[src/rtl/bubble_sort_pkg.sv]
// Shared types for the sequential odd-even transposition sorter.
// Optional tag tracking is enabled by BUBBLE_SORT_SEQ_IDX_EN.
package bubble_sort_pkg;

  typedef enum logic [1:0] {
    IDLE,
    SORT,
    DONE
  } sort_state_e;

  // $clog2(1) is 0, so keep at least one bit.
  function automatic int IDX_W(input int n);
    return (n <= 2) ? 1 : $clog2(n);
  endfunction

endpackage

[src/rtl/bubble_sort_seq_cmp_swap.sv]
// One compare-exchange cell: lo/hi are the lower/higher index slots.
// Tag pass-through exists only with BUBBLE_SORT_SEQ_IDX_EN.
module cmp_swap #(
  parameter int DATA_W = 4
`ifdef BUBBLE_SORT_SEQ_IDX_EN
  , parameter int TAG_W = 3
`endif
) (
  input  logic [DATA_W-1:0] a,
  input  logic [DATA_W-1:0] b,
  input  logic              desc,
`ifdef BUBBLE_SORT_SEQ_IDX_EN
  input  logic [TAG_W-1:0]  tag_a,
  input  logic [TAG_W-1:0]  tag_b,
  output logic [TAG_W-1:0]  tag_lo,
  output logic [TAG_W-1:0]  tag_hi,
`endif
  output logic [DATA_W-1:0] lo,
  output logic [DATA_W-1:0] hi,
  output logic              swapped
);

  // Strict compare keeps equal keys in place.
  assign swapped = desc ? (a < b) : (a > b);
  assign lo = swapped ? b : a;
  assign hi = swapped ? a : b;

`ifdef BUBBLE_SORT_SEQ_IDX_EN
  assign tag_lo = swapped ? tag_b : tag_a;
  assign tag_hi = swapped ? tag_a : tag_b;
`endif

endmodule

[src/rtl/bubble_sort_seq.sv]
// Handshaked odd-even transposition sorter, one phase per clock.
// Define BUBBLE_SORT_SEQ_IDX_EN for the idx_o original-index output.
module bubble_sort_seq
  import bubble_sort_pkg::*;
#(
  parameter int DATA_W = 4,
  parameter int DATA_N = 8
) (
  input  logic              clk,
  input  logic              rst,
  input  logic              in_valid,
  output logic              in_ready,
  input  logic              desc_in,
  input  logic [DATA_W-1:0] data_in [DATA_N],
  output logic              out_valid,
  input  logic              out_ready,
  output logic [DATA_W-1:0] data_o [DATA_N]
`ifdef BUBBLE_SORT_SEQ_IDX_EN
  , output logic [IDX_W(DATA_N)-1:0] idx_o [DATA_N]
`endif
);

  localparam int IW = IDX_W(DATA_N);
  localparam logic [IW-1:0] LAST = IW'(DATA_N - 1);

  sort_state_e state, state_n;

  logic [DATA_W-1:0] data [DATA_N];
  logic [DATA_W-1:0] nxt  [DATA_N];
  logic [DATA_W-1:0] lo   [DATA_N-1];
  logic [DATA_W-1:0] hi   [DATA_N-1];
  logic [DATA_N-2:0] sw;
  logic [IW-1:0]     p;
  logic              dir;

`ifdef BUBBLE_SORT_SEQ_IDX_EN
  logic [IW-1:0] tag     [DATA_N];
  logic [IW-1:0] tag_nxt [DATA_N];
  logic [IW-1:0] tag_lo  [DATA_N-1];
  logic [IW-1:0] tag_hi  [DATA_N-1];
`endif

  for (genvar g = 0; g < DATA_N - 1; g++) begin : g_cell
    cmp_swap #(
      .DATA_W (DATA_W)
`ifdef BUBBLE_SORT_SEQ_IDX_EN
      , .TAG_W (IW)
`endif
    ) u_cs (
      .a       (data[g]),
      .b       (data[g+1]),
      .desc    (dir),
`ifdef BUBBLE_SORT_SEQ_IDX_EN
      .tag_a   (tag[g]),
      .tag_b   (tag[g+1]),
      .tag_lo  (tag_lo[g]),
      .tag_hi  (tag_hi[g]),
`endif
      .lo      (lo[g]),
      .hi      (hi[g]),
      .swapped (sw[g])
    );
  end

  // Only pairs whose lower index parity matches p[0] are active.
  always_comb begin
    nxt = data;
`ifdef BUBBLE_SORT_SEQ_IDX_EN
    tag_nxt = tag;
`endif
    for (int i = 0; i < DATA_N - 1; i++) begin
      if ((i % 2) == int'(p[0]) && sw[i]) begin
        nxt[i]   = lo[i];
        nxt[i+1] = hi[i];
`ifdef BUBBLE_SORT_SEQ_IDX_EN
        tag_nxt[i]   = tag_lo[i];
        tag_nxt[i+1] = tag_hi[i];
`endif
      end
    end
  end

  always_comb begin
    state_n   = state;
    in_ready  = 1'b0;
    out_valid = 1'b0;
    unique case (state)
      IDLE: begin
        in_ready = 1'b1;
        if (in_valid) state_n = SORT;
      end
      SORT: begin
        if (p == LAST) state_n = DONE;
      end
      DONE: begin
        out_valid = 1'b1;
        if (out_ready) state_n = IDLE;
      end
      default: state_n = IDLE;
    endcase
  end

  always_ff @(posedge clk) begin
    if (rst) state <= IDLE;
    else     state <= state_n;
  end

  always_ff @(posedge clk) begin
    if (rst) begin
      for (int i = 0; i < DATA_N; i++) data[i] <= '0;
      dir <= 1'b0;
      p   <= '0;
    end else begin
      unique case (state)
        IDLE: begin
          if (in_valid) begin
            data <= data_in;
            dir  <= desc_in;
            p    <= '0;
          end
        end
        SORT: begin
          data <= nxt;
          p    <= p + 1'b1;
        end
        default: ;
      endcase
    end
  end

  assign data_o = data;

`ifdef BUBBLE_SORT_SEQ_IDX_EN
  always_ff @(posedge clk) begin
    if (rst) begin
      for (int i = 0; i < DATA_N; i++) tag[i] <= IW'(i);
    end else if (state == IDLE && in_valid) begin
      for (int i = 0; i < DATA_N; i++) tag[i] <= IW'(i);
    end else if (state == SORT) begin
      tag <= tag_nxt;
    end
  end

  assign idx_o = tag;
`endif

endmodule

[config.mk]
export PLATFORM = asap7
export DESIGN_NAME = bubble_sort_seq
export DESIGN_NICKNAME = d
export VERILOG_FILES = /design/src/rtl/bubble_sort_pkg.sv /design/src/rtl/bubble_sort_seq_cmp_swap.sv /design/src/rtl/bubble_sort_seq.sv
export SDC_FILE = /design/constraint.sdc
export NUM_CORES = 1
export LEC_CHECK = 0
export BUFFER_PORTS_ARGS = -buffer_cell BUFx2_ASAP7_75t_R
export CAP_MARGIN = 20
export CORE_UTILIZATION = 50
export CORNER = TC
export DETAILED_ROUTE_END_ITERATION = 16
export PLACE_DENSITY = 0.74
export SLEW_MARGIN = 20
export SYNTH_ARGS = -nofsm -noshare
export SYNTH_HDL_FRONTEND = slang
export SYNTH_SLANG_ARGS = --single-unit
[constraint.sdc]
# times in ps, capacitances in fF
create_clock -name clk -period 350 [get_ports clk]
set_input_delay 35 -clock clk [delete_from_list [all_inputs] [get_ports clk]]
set_output_delay 35 -clock clk [all_outputs]
set_load 5 [all_outputs]
[asap7_excerpts/config.mk]
# From asap7/config.mk (excerpt)
# A value set with ?= is a default, which the design's own settings replace.
export DONT_USE_CELLS          = *x1p*_ASAP7* *xp*_ASAP7*
export DONT_USE_CELLS          += SDF* ICG*
export IO_PLACER_H             ?= M4
export IO_PLACER_V             ?= M5
export PLACE_DENSITY ?= 0.60
export MIN_ROUTING_LAYER       ?= M2
export MIN_CLK_ROUTING_LAYER   ?= M4
export MAX_ROUTING_LAYER       ?= M7
[asap7_excerpts/tech.lef]
# From asap7/lef/asap7_tech_1x_201209.lef (excerpt)
LAYER M1
  TYPE ROUTING ;
  DIRECTION VERTICAL ;
  PITCH 0.036 ;
  WIDTH 0.018 ;
END M1
LAYER M2
  TYPE ROUTING ;
  DIRECTION HORIZONTAL ;
  WIDTH 0.018 ;
  PITCH 0.045 0.036 ;
END M2
LAYER M3
  TYPE ROUTING ;
  DIRECTION VERTICAL ;
  PITCH 0.036 ;
  WIDTH 0.018 ;
END M3
LAYER M4
  TYPE ROUTING ;
  DIRECTION HORIZONTAL ;
  PITCH 0.048 ;
  WIDTH 0.024 ;
END M4
LAYER M5
  TYPE ROUTING ;
  DIRECTION VERTICAL ;
  PITCH 0.048 ;
  WIDTH 0.024 ;
END M5
LAYER M6
  TYPE ROUTING ;
  DIRECTION HORIZONTAL ;
  PITCH 0.064 ;
  WIDTH 0.032 ;
END M6
LAYER M7
  TYPE ROUTING ;
  DIRECTION VERTICAL ;
  PITCH 0.064 ;
  WIDTH 0.032 ;
  TYPE ROUTING ;
  DIRECTION VERTICAL ;
END M7
# From asap7/lef/asap7sc7p5t_28_R_1x_220121a.lef (excerpt)
SITE asap7sc7p5t
  CLASS CORE ;
  SIZE 0.054 BY 0.270 ;
END asap7sc7p5t
[asap7_excerpts/setRC.tcl]
# From asap7/setRC.tcl (excerpt)
# Resistance in kohm and capacitance in fF, per um of wire. Final timing uses extracted values instead.
set_layer_rc -layer M2 -resistance 4.62311E-02 -capacitance 1.84542E-01
set_layer_rc -layer M3 -resistance 3.63251E-02 -capacitance 1.53955E-01
set_layer_rc -layer M4 -resistance 2.03083E-02 -capacitance 1.89434E-01
set_layer_rc -layer M5 -resistance 1.93005E-02 -capacitance 1.71593E-01
set_layer_rc -layer M6 -resistance 1.18619E-02 -capacitance 1.76146E-01
set_layer_rc -layer M7 -resistance 1.25311E-02 -capacitance 1.47030E-01
set_wire_rc -signal -resistance 3.23151E-02 -capacitance 1.73323E-01
set_wire_rc -clock -resistance 5.13971E-02 -capacitance 1.44549E-01
[asap7_excerpts/cells.lib]
/* An excerpt, not the whole library; the values are those that the flow read. It holds, for a
   selection of cell families, the type with the most instances after synthesis (run 1). Some cells
   of the worst setup path after layout (run 1) are included. Delay tables are given for some arcs
   of that path, cut to the rows and columns near its slews and loads. Of an arc's conditions, only
   those that set its delay on the path are kept. All files have the units and conditions of the
   first. Other cells, attributes and tables are omitted. */
/* asap7/lib/NLDM/asap7sc7p5t_AO_RVT_TT_nldm_211120.lib.gz */
library (asap7sc7p5t_AO_RVT_TT_nldm_211120) {
  delay_model : table_lookup;
  capacitive_load_unit (1,ff);
  leakage_power_unit : "1pW";
  time_unit : "1ps";
  voltage_unit : "1V";
  input_threshold_pct_fall : 50;
  input_threshold_pct_rise : 50;
  nom_temperature : 25;
  nom_voltage : 0.7;
  output_threshold_pct_fall : 50;
  output_threshold_pct_rise : 50;
  slew_lower_threshold_pct_fall : 10;
  slew_lower_threshold_pct_rise : 10;
  slew_upper_threshold_pct_fall : 90;
  slew_upper_threshold_pct_rise : 90;
  operating_conditions (PVT_0P7V_25C) {
    process : 1;
    temperature : 25;
    voltage : 0.7;
  }
  lu_table_template (delay_template_7x7_x1) {
    variable_1 : input_net_transition;
    variable_2 : total_output_net_capacitance;
  }
  cell (AO211x2_ASAP7_75t_R) {
    area : 0.23328;
    pin (Y) {
      direction : output;
      function : "(A1 * A2) + (B) + (C)";
      timing () {
        related_pin : "B";
        timing_sense : positive_unate;
        timing_type : combinational;
        when : "(A1 * !A2 * !C)";
        cell_fall (delay_template_7x7_x1) {
          index_1 ("5, 10, 20");
          index_2 ("1.44, 2.88");
          values ( \
            "23.6609, 27.1144", \
            "24.9436, 28.4097", \
            "27.4409, 30.8965" \
          );
        }
      }
    }
    pin (A1) {
      direction : input;
      capacitance : 0.904652;
    }
    pin (A2) {
      direction : input;
      capacitance : 0.85239;
    }
    pin (B) {
      direction : input;
      capacitance : 0.820134;
    }
    pin (C) {
      direction : input;
      capacitance : 0.859869;
    }
  }
  cell (AO21x1_ASAP7_75t_R) {
    area : 0.08748;
    leakage_power () {
      value : 121.333;
    }
    pin (Y) {
      direction : output;
      function : "(A1 * A2) + (B)";
    }
    pin (A1) {
      direction : input;
      capacitance : 0.556025;
    }
    pin (A2) {
      direction : input;
      capacitance : 0.57002;
    }
    pin (B) {
      direction : input;
      capacitance : 0.570737;
    }
  }
  cell (AO221x1_ASAP7_75t_R) {
    area : 0.1458;
    pin (Y) {
      direction : output;
      function : "(A1 * A2) + (B1 * B2) + (C)";
      timing () {
        related_pin : "C";
        timing_sense : positive_unate;
        timing_type : combinational;
        when : "(A1 * !A2 * !B1 * !B2)";
        cell_rise (delay_template_7x7_x1) {
          index_1 ("80, 160");
          index_2 ("0.72, 1.44, 2.88");
          values ( \
            "36.2168, 39.6353, 45.7017", \
            "46.5905, 50.2392, 56.4637" \
          );
        }
      }
    }
    pin (A1) {
      direction : input;
      capacitance : 0.47191;
    }
    pin (A2) {
      direction : input;
      capacitance : 0.437606;
    }
    pin (B1) {
      direction : input;
      capacitance : 0.517836;
    }
    pin (B2) {
      direction : input;
      capacitance : 0.484954;
    }
    pin (C) {
      direction : input;
      capacitance : 0.481658;
    }
  }
  cell (AO32x2_ASAP7_75t_R) {
    area : 0.13122;
    pin (Y) {
      direction : output;
      function : "(A1 * A2 * A3) + (B1 * B2)";
      timing () {
        related_pin : "A1";
        timing_sense : positive_unate;
        timing_type : combinational;
        when : "(A2 * A3 * B1 * !B2)";
        cell_rise (delay_template_7x7_x1) {
          index_1 ("20, 40, 80");
          index_2 ("1.44, 2.88");
          values ( \
            "31.8848, 36.1495", \
            "37.7512, 42.0146", \
            "46.5043, 50.8546" \
          );
        }
      }
    }
    pin (A1) {
      direction : input;
      capacitance : 0.508399;
    }
    pin (A2) {
      direction : input;
      capacitance : 0.416656;
    }
    pin (A3) {
      direction : input;
      capacitance : 0.463995;
    }
    pin (B1) {
      direction : input;
      capacitance : 0.444464;
    }
    pin (B2) {
      direction : input;
      capacitance : 0.401344;
    }
  }
  cell (AOI211x1_ASAP7_75t_R) {
    area : 0.17496;
    pin (Y) {
      direction : output;
      function : "(!A1 * !B * !C) + (!A2 * !B * !C)";
      timing () {
        related_pin : "A2";
        timing_sense : negative_unate;
        timing_type : combinational;
        cell_rise (delay_template_7x7_x1) {
          index_1 ("10, 20");
          index_2 ("2.88, 5.76");
          values ( \
            "27.1934, 43.895", \
            "29.3555, 46.1201" \
          );
        }
      }
    }
    pin (A1) {
      direction : input;
      capacitance : 0.821352;
    }
    pin (A2) {
      direction : input;
      capacitance : 0.905058;
    }
    pin (B) {
      direction : input;
      capacitance : 0.880672;
    }
    pin (C) {
      direction : input;
      capacitance : 0.96419;
    }
  }
}
/* asap7/lib/NLDM/asap7sc7p5t_INVBUF_RVT_TT_nldm_220122.lib.gz */
library (asap7sc7p5t_INVBUF_RVT_TT_nldm_211120) {
  cell (INVx1_ASAP7_75t_R) {
    area : 0.04374;
    leakage_power () {
      value : 51.1588;
    }
    pin (Y) {
      direction : output;
      function : "!A";
    }
    pin (A) {
      direction : input;
      capacitance : 0.619928;
    }
  }
}
/* asap7/lib/NLDM/asap7sc7p5t_SEQ_RVT_TT_nldm_220123.lib */
library (asap7sc7p5t_SEQ_RVT_TT_nldm_220123) {
  lu_table_template (delay_template_7x7) {
    variable_1 : input_net_transition;
    variable_2 : total_output_net_capacitance;
  }
  cell (DFFHQNx1_ASAP7_75t_R) {
    area : 0.2916;
    leakage_power () {
      value : 229.737;
    }
    pin (QN) {
      direction : output;
      function : "IQN";
    }
    pin (CLK) {
      direction : input;
      capacitance : 0.474736;
    }
    pin (D) {
      direction : input;
      capacitance : 0.558822;
    }
    ff (IQN,IQNN) {
      clocked_on : "CLK";
      next_state : "!D";
    }
  }
  cell (DFFHQNx2_ASAP7_75t_R) {
    area : 0.30618;
    pin (QN) {
      direction : output;
      function : "IQN";
      timing () {
        related_pin : "CLK";
        timing_sense : non_unate;
        timing_type : rising_edge;
        cell_fall (delay_template_7x7) {
          index_1 ("20, 40");
          index_2 ("5.76, 11.52");
          values ( \
            "77.445, 91.1746", \
            "83.1076, 96.8401" \
          );
        }
      }
    }
    pin (CLK) {
      direction : input;
      capacitance : 0.474859;
    }
    pin (D) {
      direction : input;
      capacitance : 0.559029;
    }
    ff (IQN,IQNN) {
      clocked_on : "CLK";
      next_state : "!D";
    }
  }
}
/* asap7/lib/NLDM/asap7sc7p5t_SIMPLE_RVT_TT_nldm_211120.lib.gz */
library (asap7sc7p5t_SIMPLE_RVT_TT_nldm_211120) {
  lu_table_template (delay_template_7x7_x1) {
    variable_1 : input_net_transition;
    variable_2 : total_output_net_capacitance;
  }
  cell (AND3x1_ASAP7_75t_R) {
    area : 0.08748;
    leakage_power () {
      value : 100.76;
    }
    pin (Y) {
      direction : output;
      function : "(A * B * C)";
    }
    pin (A) {
      direction : input;
      capacitance : 0.589755;
    }
    pin (B) {
      direction : input;
      capacitance : 0.553015;
    }
    pin (C) {
      direction : input;
      capacitance : 0.55229;
    }
  }
  cell (OR4x1_ASAP7_75t_R) {
    area : 0.10206;
    pin (Y) {
      direction : output;
      function : "(A) + (B) + (C) + (D)";
      timing () {
        related_pin : "C";
        timing_sense : positive_unate;
        timing_type : combinational;
        cell_fall (delay_template_7x7_x1) {
          index_1 ("10, 20");
          index_2 ("0.72, 1.44");
          values ( \
            "37.0221, 41.0928", \
            "39.0437, 43.1296" \
          );
        }
      }
    }
    pin (A) {
      direction : input;
      capacitance : 0.596175;
    }
    pin (B) {
      direction : input;
      capacitance : 0.551855;
    }
    pin (C) {
      direction : input;
      capacitance : 0.547777;
    }
    pin (D) {
      direction : input;
      capacitance : 0.567232;
    }
  }
  cell (XOR2x1_ASAP7_75t_R) {
    area : 0.17496;
    pin (Y) {
      direction : output;
      function : "(A * !B) + (!A * B)";
      timing () {
        related_pin : "B";
        timing_sense : positive_unate;
        timing_type : combinational;
        when : "!A";
        cell_fall (delay_template_7x7_x1) {
          index_1 ("40, 80");
          index_2 ("0.72, 1.44");
          values ( \
            "32.6048, 34.7046", \
            "41.3836, 43.5247" \
          );
        }
      }
    }
    pin (A) {
      direction : input;
      capacitance : 1.519;
    }
    pin (B) {
      direction : input;
      capacitance : 1.52258;
    }
  }
}
Use of the excerpt's cells after synthesis (run 1)
{ "synth_cell_usage": {"columns": ["lib_cell", "n", "total_area_um2"], "rows": [
  ["DFFHQNx1", 38, 11.081],
  ["INVx1", 33, 1.443],
  ["AND3x1", 25, 2.187],
  ["AO21x1", 25, 2.187],
  ["AO221x1", 22, 3.208],
  ["AOI211x1", 8, 1.400],
  ["OR4x1", 8, 0.816],
  ["AO211x2", 4, 0.933],
  ["AO32x2", 4, 0.525],
  ["XOR2x1", 1, 0.175],
  ["types not in the excerpt (33)", 204, 24.742],
  ["all cells", 372, 48.697]
]} }

Worst setup path after layout (run 1), arc by arc
Loads are pin plus wire capacitance. Wire resistance can move a delay away from a plain table lookup.
{ "layout_path_start": {"kind": "register -> register", "launch_clock_arrival_ps": 53.2} }
{ "layout_path_arcs": {"columns": ["lib_cell", "pins", "edges", "input_wire_delay_ps", "input_slew_ps", "fanout", "load_cap_fF", "arc_delay_ps"], "rows": [
  ["DFFHQNx2", "CLK -> QN", "rise -> fall", 0.0, 36.1, 7, 5.82, 82.0],
  ["XOR2x1", "B -> Y", "fall -> fall", 0.4, 41.4, 1, 0.91, 33.4],
  ["AO211x2", "B -> Y", "fall -> fall", 0.1, 18.6, 2, 1.30, 26.7],
  ["OR4x1", "C -> Y", "fall -> fall", 0.1, 10.6, 1, 0.65, 36.8],
  ["AO21x2", "A2 -> Y", "fall -> fall", 0.0, 13.7, 3, 3.05, 29.8],
  ["AOI211x1", "A2 -> Y", "fall -> rise", 0.2, 18.4, 6, 5.74, 45.2],
  ["AO221x1", "C -> Y", "rise -> rise", 0.9, 85.7, 4, 2.63, 45.3],
  ["AO32x2", "A1 -> Y", "rise -> rise", 0.3, 30.1, 1, 0.82, 33.0]
]} }
{ "layout_path_end": {"t_arrival_ps": 387.6, "required_time_ps": 395.2, "setup_slack_ps": 7.6} }

==> impl_metrics.tcl, run 1 <==
set metrics [dict create \
    yosys_most_used_dff "DFFHQNx1" \
    num_rows 36 \
    power.density_nw_per_um2 10700 \
    layout.nets 484 \
    fp.dieW_um 11.9 \
    grt_first_pass_wirelength_um 1890 \
    path_class "reg -> reg" \
    cts_buffers 5 \
    fin_crit_ps 342 \
    grt_pass1_vias 3815 \
    path_buf_inv 0 \
    detail-route-antenna-nets 0 \
    fin_skew_ps 5.07 \
    areaGrowthSynthToFinish_pct 16.3 \
    critPathLaunchType "flip-flop" \
    r2r_slack_ps 8 \
    ys_seq_elements 38 \
    netlist.area_leader.share 0.228 \
    cp_slowest_cell "DFFHQNx2" \
    period_share 0.978 \
    postLayoutCoreUtil 0.593 \
    r2r_cells 7 \
    cellLeakagePower_nw 45.5 \
    cp-end-kind "flip-flop" \
    drt_pass1_iterations 4 \
    max_stage_delay_ps 82 \
    synthTopCellsByArea "DFFHQNx1 (23%), AO221x1 (6.6%), OA21x2 (5.0%)" \
    viasPerCell 7.95 \
    syn_nets 409 \
    num_io_pins 71 \
    drt_wl_total_um 1210 \
    max-clock-path-buffers 2 \
    cp_top_family "compound AO/OA/AOI/OAI gates" \
    yosys_warnings 1 \
    drc_errors 0 \
    synthArstFlopShare 0 \
    hold_path_startpoint "desc_in" \
    diodes 0 \
    vias 4136 \
    rsz0062_at_grt "no" \
    cts_sinks 38 \
    cts-root-buf "BUFx2" \
    crit_fanout 7 \
    place.gp.congestion 0.577 \
    crit_chain "XOR2x1, AO211x2, OR4x1, AO21x2, AOI211x1, AO221x1, AO32x2" \
    timing.setup.tns_ps 0 \
    drive_gt1_frac 0.500 \
    status "complete, no violations" \
    synthCells 372 \
    globalRouteOverflowTotal 0 \
    die_area_um2 141 \
    tightestPinTransition_ps 100 \
    grt_use_total 0.106 \
    cap_violations 0 \
    reg2reg_to "data_o[22]$_SDFFE_PP0P_" \
    fillers 511 \
    yosysMostFrequentCell "DFFHQNx1" \
    die_y_um 11.9 \
    synthTopCellsByCount "DFFHQNx1 (38), INVx1 (33), AND3x1 (25), AO21x1 (25), OA21x2 (24)" \
    htree_levels 2 \
    synth_area_um2 48.7 \
    required_ps 395 \
    syn_area_per_cell_um2 0.131 \
    ys_seq_area_frac 0.228 \
    worst_slew_margin_rel 0.687 \
    initial_core_util 0.510 \
    dp_hpwl_um 952 \
    ys_types 43 \
    cts.reportedPaths.clkPinSlew_ps 38 \
    cp-endpoint "data_o[22]$_SDFFE_PP0P_" \
    routedWlPerCell_um 2.33 \
    finalHoldViolCount 0 \
    worst-path-stages 7 \
    startpoint "data_o[27]$_SDFFE_PP0P_" \
    cts_setup_buffers 0 \
    cp.arrival_ps 388 \
    hold_class "in -> reg" \
    slew_viol_final 0 \
    fmax_mhz 2920 \
    r2r_start "data_o[27]$_SDFFE_PP0P_" \
    drtIter0Drc 140 \
    yosysTopAreaCell "DFFHQNx1" \
    cts_tree "done" \
    clkLatencyLatePin_ps 54 \
    portBuffers 70 \
    ir_worst_vdd_mv 3.28 \
    coreArea_um2 95.5 \
    grt_max_degree 25 \
    finalSetupViolCount 0 \
]
==> through the flow <==
stage	hold WS (ps)	instance area (µm²)	power [mW]	worst slack (ps)	std cells
2_1_floorplan	45.8	48.7	0.478	19.1	372
3_3_place_gp	62.5	55.5	0.533	8.40	507
3_5_place_dp	63.2	55.5	0.535	5.85	507
4_1_cts	7.82	56.6	0.605	7.18	520
5_1_grt	5.32	56.6	0.626	0.184	520
6_report	7.34	56.6	0.608	7.61	520
==> layer usage <==
metal | global-route usage | wire [µm]
M2 | 0.249 | 444
M3 | 0.210 | 568
M4 | 0.0256 | 150
M5 | 0.0277 | 48
M6 | 0 | 0
M7 | 0 | 0
==> power by group <==
| part | total (mW) | switching [mW] | internal, mW |
|---|---|---|---|
| combinational | 0.348 | 0.185 | 0.163 |
| clock | 0.0752 | 0.0451 | 0.0301 |
| sequential | 0.186 | 0.0287 | 0.157 |
| total | 0.608 | 0.259 | 0.350 |
==> flip-flops by register name, indices dropped and copies added (netlist names) <==
name,cells
state,2
p,3
dir,1
data_o,32
==> final cells by class <==
| class | instances | area (µm²) | area share |
|---|---|---|---|
| Timing Repair Buffer | 90 | 6.84 | 0.121 |
| Sequential cell | 38 | 11.1 | 0.196 |
| Inverter | 40 | 1.90 | 0.0335 |
| Multi-Input combinational cell | 272 | 34.0 | 0.600 |
| Tap cell | 72 | 2.10 | 0.0371 |
| Clock buffer | 8 | 0.714 | 0.0126 |
==> cells in the final DEF, fill, tap and decap left out, drive strengths merged <==
cell,n
XNOR2,14
AOI21,8
INV,40
AOI211,8
OR3,6
NAND3,2
AND3,25
OA221,1
OA211,15
OR4,8
AO22,5
BUF,98
OR2,11
AOI221,1
MAJ,4
AND2,11
NAND2,11
OA31,9
DFFHQN,38
AO31,7
OA33,1
AO221,22
AO21,26
OA222,1
OA21,24
XOR2,11
NOR2,3
NOR3,7
AND4,1
OAI21,5
AOI22,2
OR5,1
AO32,18
AO211,4
==> how the worst min path moves through the flow <==
stage                             endpoint  slack, ps  depth (start not counted)
floorplan           data_o[0]$_SDFFE_PP0P_         46                          1
global placement    data_o[2]$_SDFFE_PP0P_         62                          2
detailed placement  data_o[2]$_SDFFE_PP0P_         63                          2
CTS                       dir$_SDFFE_PP0P_          8                          2
global route              dir$_SDFFE_PP0P_          5                          2
finish                    dir$_SDFFE_PP0P_          7                          2
==> kinds of logic (layout without fill, tap and decap cells) <==
group	after synthesis	after routing	synth area share
adders and majority gates	4	4	0.0108
xor gates and xnor gates	25	25	0.0829
AOI/OAI and AO/OA	157	157	0.431
and+or+nand+nor	86	86	0.172
DFF	38	38	0.228
buffers and inverters	62	138	0.0749
==> what timing repair did <==
action | 4_1_cts | 5_1_grt
hold endpoints to repair | 5 | 0
hold buffers | 5 | 0
gates resized for setup | 0 | 2
setup endpoints to repair | 0 | 4
Note: power is estimated with default switching activity, not from simulation.
==> run 2: changes to the inputs <==
--- a/config.mk
+++ b/config.mk
@@ -5,12 +5,12 @@
 export SDC_FILE = /design/constraint.sdc
 export NUM_CORES = 1
 export LEC_CHECK = 0
-export BUFFER_PORTS_ARGS = -buffer_cell BUFx2_ASAP7_75t_R
 export CAP_MARGIN = 20
-export CORE_UTILIZATION = 50
+export CORE_UTILIZATION = 64
 export CORNER = TC
 export DETAILED_ROUTE_END_ITERATION = 16
-export PLACE_DENSITY = 0.74
+export DONT_BUFFER_PORTS = 1
+export PLACE_DENSITY = 0.82
 export SLEW_MARGIN = 20
 export SYNTH_ARGS = -nofsm -noshare
 export SYNTH_HDL_FRONTEND = slang
==> run 2 against run 1 <==
Net effect: global-route usage is 1.9 points higher; first-iteration DRC count is 7.1% lower; power is 0.25% higher; worst hold slack worse by 5.7 ps; sequential cell count stayed put; design area is 5.1% lower; sequential share of layout area is 1.1 points higher; register-to-register slack better by 14 ps; clock skew is 0.31 ps higher; critical path depth is 1 higher; maximum frequency is 4.1% higher; clock-buffer cell count is 1 lower; critical path type unchanged; largest power group unchanged; highest routed layer unchanged.
==> impl_metrics.tcl, run 2 (synthesis gave the netlist of run 1 again) <==
set metrics [dict create \
    status "complete, no violations" \
    startpoint "data_o[27]$_SDFFE_PP0P_" \
    num_rows 32 \
    grt_first_pass_wirelength_um 1790 \
    portBuffers 0 \
    layout_common_cells "DFFHQNx1 (36), INVx1 (33), BUFx3 (32)" \
    fp.dieW_um 10.7 \
    cts.reportedPaths.clkPinSlew_ps 36 \
    layout.nets 443 \
    finalSetupViolCount 0 \
    dp_hpwl_um 928 \
    path_class "reg -> reg" \
    viasPerCell 8.56 \
    r2r_cells 8 \
    register_area_um2 11.1 \
    wl_m3_um 594 \
    rsz0062_at_grt "no" \
    fin_crit_ps 329 \
    grt_max_degree 27 \
    cellLeakagePower_nw 43.6 \
    clkLatencyLatePin_ps 55 \
    cp.arrival_ps 374 \
    diodes 0 \
    grt_use_total 0.125 \
    drt_pass1_iterations 4 \
    cts_sinks 38 \
    finalHoldViolCount 0 \
    layout_commonest_cell "DFFHQNx1" \
    largest_register_ffs 32 \
    cap_violations 0 \
    slew_viol_final 0 \
    cts-root-buf "BUFx2" \
    die_y_um 10.7 \
    drtIter0Drc 130 \
    power_uw 610 \
    cts_tree "done" \
    die_area_um2 115 \
    cts_buffers 5 \
    fin_skew_ps 5.38 \
    initial_core_util 0.648 \
    cp-end-kind "flip-flop" \
    critPathLaunchType "flip-flop" \
    fmax_mhz 3040 \
    highest_layer "M5" \
    hold_slack_ps 1.63 \
    ir_worst_vdd_mv 3.11 \
    m4_length_um 152 \
    timing.setup.tns_ps 0 \
    multiInputGateArea_um2 34.0 \
    drt-m2-wl_um 369 \
    crit_fanout 7 \
    coreArea_um2 75.1 \
    htree_levels 2 \
    period_share 0.940 \
    hold_class "in -> reg" \
    reg2reg_to "data_o[26]$_SDFFE_PP0P_" \
    r2r_slack_ps 21 \
    drive_gt1_frac 0.448 \
    drc_errors 0 \
    cp-endpoint "data_o[26]$_SDFFE_PP0P_" \
    max-clock-path-buffers 2 \
    routedWlPerCell_um 2.50 \
    fillers 400 \
    worst_slew_margin_rel 0.459 \
    r2r_start "data_o[27]$_SDFFE_PP0P_" \
    num_io_pins 71 \
    areaGrowthSynthToFinish_pct 10.3 \
    drt_wl_total_um 1180 \
    required_ps 395 \
    detail-route-antenna-nets 0 \
    globalRouteOverflowTotal 0 \
    vias 4025 \
    tightestPinTransition_ps 173 \
    place.gp.congestion 0.589 \
    grt_pass1_vias 3687 \
    power.density_nw_per_um2 11400 \
]
==> run 2: per-stage QoR <==
stage	instance area [µm²]	utilization	setup slack (ps)	instances
after floorplan	48.7	-	19.1	372
after detailed placement	51.6	0.687	2.29	446
after global routing	53.7	0.715	16.4	470
after CTS	53.2	0.708	3.45	464
after global placement	51.6	0.687	11.3	446
final	53.7	0.715	21.1	470
==> run 2: worst min path at each step <==
stage | cells past startpoint | slack [ps] | end | from
after floorplan | 1 | 46 | data_o[0]$_SDFFE_PP0P_ | data_in[0]
after global placement | 1 | 31 | state[1]$_SDFFE_PP0P_ | rst
after detailed placement | 1 | 31 | p[2]$_SDFFE_PP0P_ | rst
after CTS | 3 | 0.1 | state[1]$_SDFFE_PP0P_ | out_ready
after global routing | 2 | 0.2 | data_o[13]$_SDFFE_PP0P_ | data_in[13]
final | 2 | 2 | data_o[13]$_SDFFE_PP0P_ | data_in[13]
==> run 2: layer usage <==
metal / global-route usage / up-vias
M4: 0.0426 / 76
M1: - / 1479
M7: 0 / -
M2: 0.253 / 2135
M5: 0.0368 / 0
M3: 0.273 / 335
M6: 0 / 0
==> run 2: critical path: stages, from the launching register on <==
cell,delay (ps)
DFFHQNx2,83
XOR2x1,34
AO211x2,27
OR4x1,37
AO21x2,30
AOI211x1,26
BUFx6f,27
OA31x2,26
OA31x2,28
==> run 2: repair_timing <==
action	CTS	global route
resized for setup	0	2
endpoints found under the setup margin	0	5
setup buffers	0	1
hold buffers	11	5
endpoints found under the hold margin	9	5
==> run 2: cell type report <==
class / instances / share of cell area
inverters: 40 / 0.0353
well taps: 64 / 0.0347
multi-input cells: 272 / 0.632
flip-flops and latches: 38 / 0.207
repair buffers: 49 / 0.0765
clock buffers: 7 / 0.0144
==> run 2: report_power, final <==
part	internal (mW)	total [mW]	switching (mW)
Clock	0.0385	0.0827	0.0442
Sequential	0.157	0.186	0.0288
Combinational	0.158	0.341	0.184
==> run 3: changes to the inputs <==
--- a/config.mk
+++ b/config.mk
@@ -5,12 +5,12 @@
 export SDC_FILE = /design/constraint.sdc
 export NUM_CORES = 1
 export LEC_CHECK = 0
-export CAP_MARGIN = 20
-export CORE_UTILIZATION = 64
+export CAP_MARGIN = 5
+export CORE_UTILIZATION = 58
 export CORNER = TC
 export DETAILED_ROUTE_END_ITERATION = 16
 export DONT_BUFFER_PORTS = 1
-export PLACE_DENSITY = 0.82
+export PLACE_DENSITY = 0.79
 export SLEW_MARGIN = 20
 export SYNTH_ARGS = -nofsm -noshare
 export SYNTH_HDL_FRONTEND = slang
==> constraint.sdc (replaced) <==
# times in ps, capacitances in fF
create_clock -name clk -period 300 [get_ports clk]
set_input_delay 30 -clock clk [delete_from_list [all_inputs] [get_ports clk]]
set_output_delay 30 -clock clk [all_outputs]
set_load 5 [all_outputs]
==> run 3 against run 2 <==
Net effect: via count is 7.9% higher; highest routed layer unchanged; setup slack worse by 36 ps; power increased by 23%; critical path type unchanged; first-iteration DRC count decreased by 47%; the run now ends with setup timing unresolved; critical path depth is the same; sequential share of layout area decreased by 1.9 points.
==> impl_metrics.tcl, run 3 (synthesis gave the netlist of run 1 again) <==
set metrics [dict create \
    drc_errors 0 \
    final_cell_area_um2 59.0 \
    fillers 397 \
    wl_m3_um 636 \
    hold_slack_ps 2.33 \
    drtIter0Drc 69 \
    tightestPinTransition_ps 104 \
    hold_end "data_o[16]$_SDFFE_PP0P_" \
    num_io_pins 71 \
    hold_path_startpoint "data_in[16]" \
    portBuffers 0 \
    rsz0062_at_grt "yes" \
    finalSetupViolCount 25 \
    cts_sinks 38 \
    power.density_nw_per_um2 12700 \
    layout.nets 501 \
    r2r_slack_ps -15 \
    cts_buffers 5 \
    cts-root-buf "BUFx2" \
    intPower_uw 436 \
    htree_levels 2 \
    globalRouteOverflowTotal 0 \
    coreArea_um2 81.3 \
    detail-route-antenna-nets 0 \
    areaGrowthSynthToFinish_pct 21.3 \
    drt_pass1_iterations 4 \
    critPathLaunchType "flip-flop" \
    routedWlPerCell_um 2.39 \
    clkLatencyLatePin_ps 53 \
    p_sw_frac 0.418 \
    pwr-share-comb 0.626 \
    fin_skew_ps 4.25 \
    cp.arrival_ps 371 \
    use_m3 0.264 \
    num_rows 33 \
    m2_usage 0.255 \
    reg2reg_to "data_o[25]$_SDFFE_PP0P_" \
    fmax_mhz 3170 \
    status "finished, violations left" \
    place_area_um2 56.0 \
    drive_gt1_frac 0.543 \
    cp-end-kind "flip-flop" \
    dp_hpwl_um 985 \
    drt_wl_total_um 1270 \
    worst_slew_margin_rel 0.674 \
    slew_viol_final 0 \
    p_switching_uw 313 \
    grt_use_total 0.123 \
    grt_max_degree 26 \
    whs_path_depth 2 \
    layout_common_cells "BUFx3 (78), DFFHQNx1 (36), BUFx2 (31)" \
    fin_ws_ps -15.0 \
    crit_fanout 9 \
    r2r_cells 8 \
    cap_violations 0 \
    grt_first_pass_wirelength_um 1960 \
    finalHoldViolCount 0 \
    vias 4343 \
    viasPerCell 8.19 \
    hold_class "in -> reg" \
    r2r_start "data_o[22]$_SDFFE_PP0P_" \
    ir_worst_vdd_mv 4.14 \
    required_ps 356 \
    m4_length_um 185 \
    grt_pass1_vias 4002 \
    startpoint "data_o[22]$_SDFFE_PP0P_" \
    layout_commonest_cell "BUFx3" \
    pwr-share-seq 0.278 \
    crit_chain "XOR2x2, AO211x2, OR4x1, AO21x2, AOI21x1, BUFx3, NOR3x1, OA31x2" \
    violations "setup timing" \
    max_stage_delay_ps 73 \
    die_area_um2 125 \
    m4_usage 0.0409 \
    diodes 0 \
    cts_tree "done" \
    die_y_um 11.2 \
    largest_register_ffs 32 \
    drt-m2-wl_um 388 \
    max-clock-path-buffers 2 \
    place.gp.congestion 0.608 \
    fin_crit_ps 315 \
    cp_slowest_cell "DFFHQNx1" \
    clkPwrFrac 0.096 \
    period_share 1.05 \
    cellLeakagePower_nw 51.9 \
    path_class "reg -> reg" \
    initial_core_util 0.599 \
    fp.dieW_um 11.2 \
    busiest_layer "M3" \
    cts.reportedPaths.clkPinSlew_ps 35 \
]
-- run 3: cell count changes in the layout (fill, tap and decap cells not counted), sizes merged --
cell / before / now
BUF: 56 / 114
-- run 3: what timing repair did --
item,CTS,global route
resized for setup,4,4
endpoints found under the hold margin,17,3
hold buffers,21,3
endpoints found under the setup margin,23,28
setup buffers,3,4
pin swaps,10,20
-- run 3: how the worst max path moves through the flow --
stage | endpoint | slack, ps | depth (start not counted)
floorplan | data_o[20]$_SDFFE_PP0P_ | -27 | 7
detailed placement | data_o[25]$_SDFFE_PP0P_ | -16 | 8
global placement | data_o[25]$_SDFFE_PP0P_ | -11 | 8
finish | data_o[25]$_SDFFE_PP0P_ | -15 | 8
CTS | data_o[25]$_SDFFE_PP0P_ | -12 | 8
global route | data_o[26]$_SDFFE_PP0P_ | -24 | 8
-- run 3: area by class of cell --
| cell class | instances | area (µm²) | area share |
|---|---|---|---|
| multi-input combinational | 272 | 34.2 | 0.580 |
| sequential | 38 | 11.1 | 0.188 |
| timing repair buffer | 107 | 9.30 | 0.158 |
| tap | 66 | 1.92 | 0.0326 |
| clock buffer | 7 | 0.510 | 0.00864 |
| inverter | 40 | 1.97 | 0.0333 |
-- run 3: critical path: cells and delay by family (launching register included) --
family	cells	cell delay (ps)
DFF	1	73
AOI/OAI and AO/OA	4	116
xor gates and xnor gates	1	37
buffers and inverters	1	35
and+or+nand+nor	2	55
-- run 3: power groups by stage --
stage	Sequential, mW	Clock [mW]	Combinational, mW
after floorplan	0.216	0	0.345
after global placement	0.216	0	0.439
after detailed placement	0.216	0	0.445
after CTS	0.209	0.0717	0.458
after global routing	0.210	0.0757	0.484
final	0.209	0.0719	0.469
-- run 3: layer usage --
metal | part of all wire | up-vias
M1 | - | 1593
M2 | 0.31 | 2310
M3 | 0.50 | 380
M4 | 0.15 | 60
M5 | 0.046 | 0
M6 | 0 | 0
M7 | 0 | -
-- run 3: stage by stage --
stage / utilization / instances / TNS (ps) / total power [mW] / worst slack, ps
2_1_floorplan: - / 372 / -222 / 0.561 / -26.8
3_3_place_gp: 0.688 / 492 / -100 / 0.655 / -10.9
3_5_place_dp: 0.688 / 492 / -177 / 0.661 / -16.2
4_1_cts: 0.718 / 523 / -115 / 0.738 / -11.9
5_1_grt: 0.726 / 530 / -347 / 0.770 / -23.6
6_report: 0.726 / 530 / -172 / 0.750 / -15.0
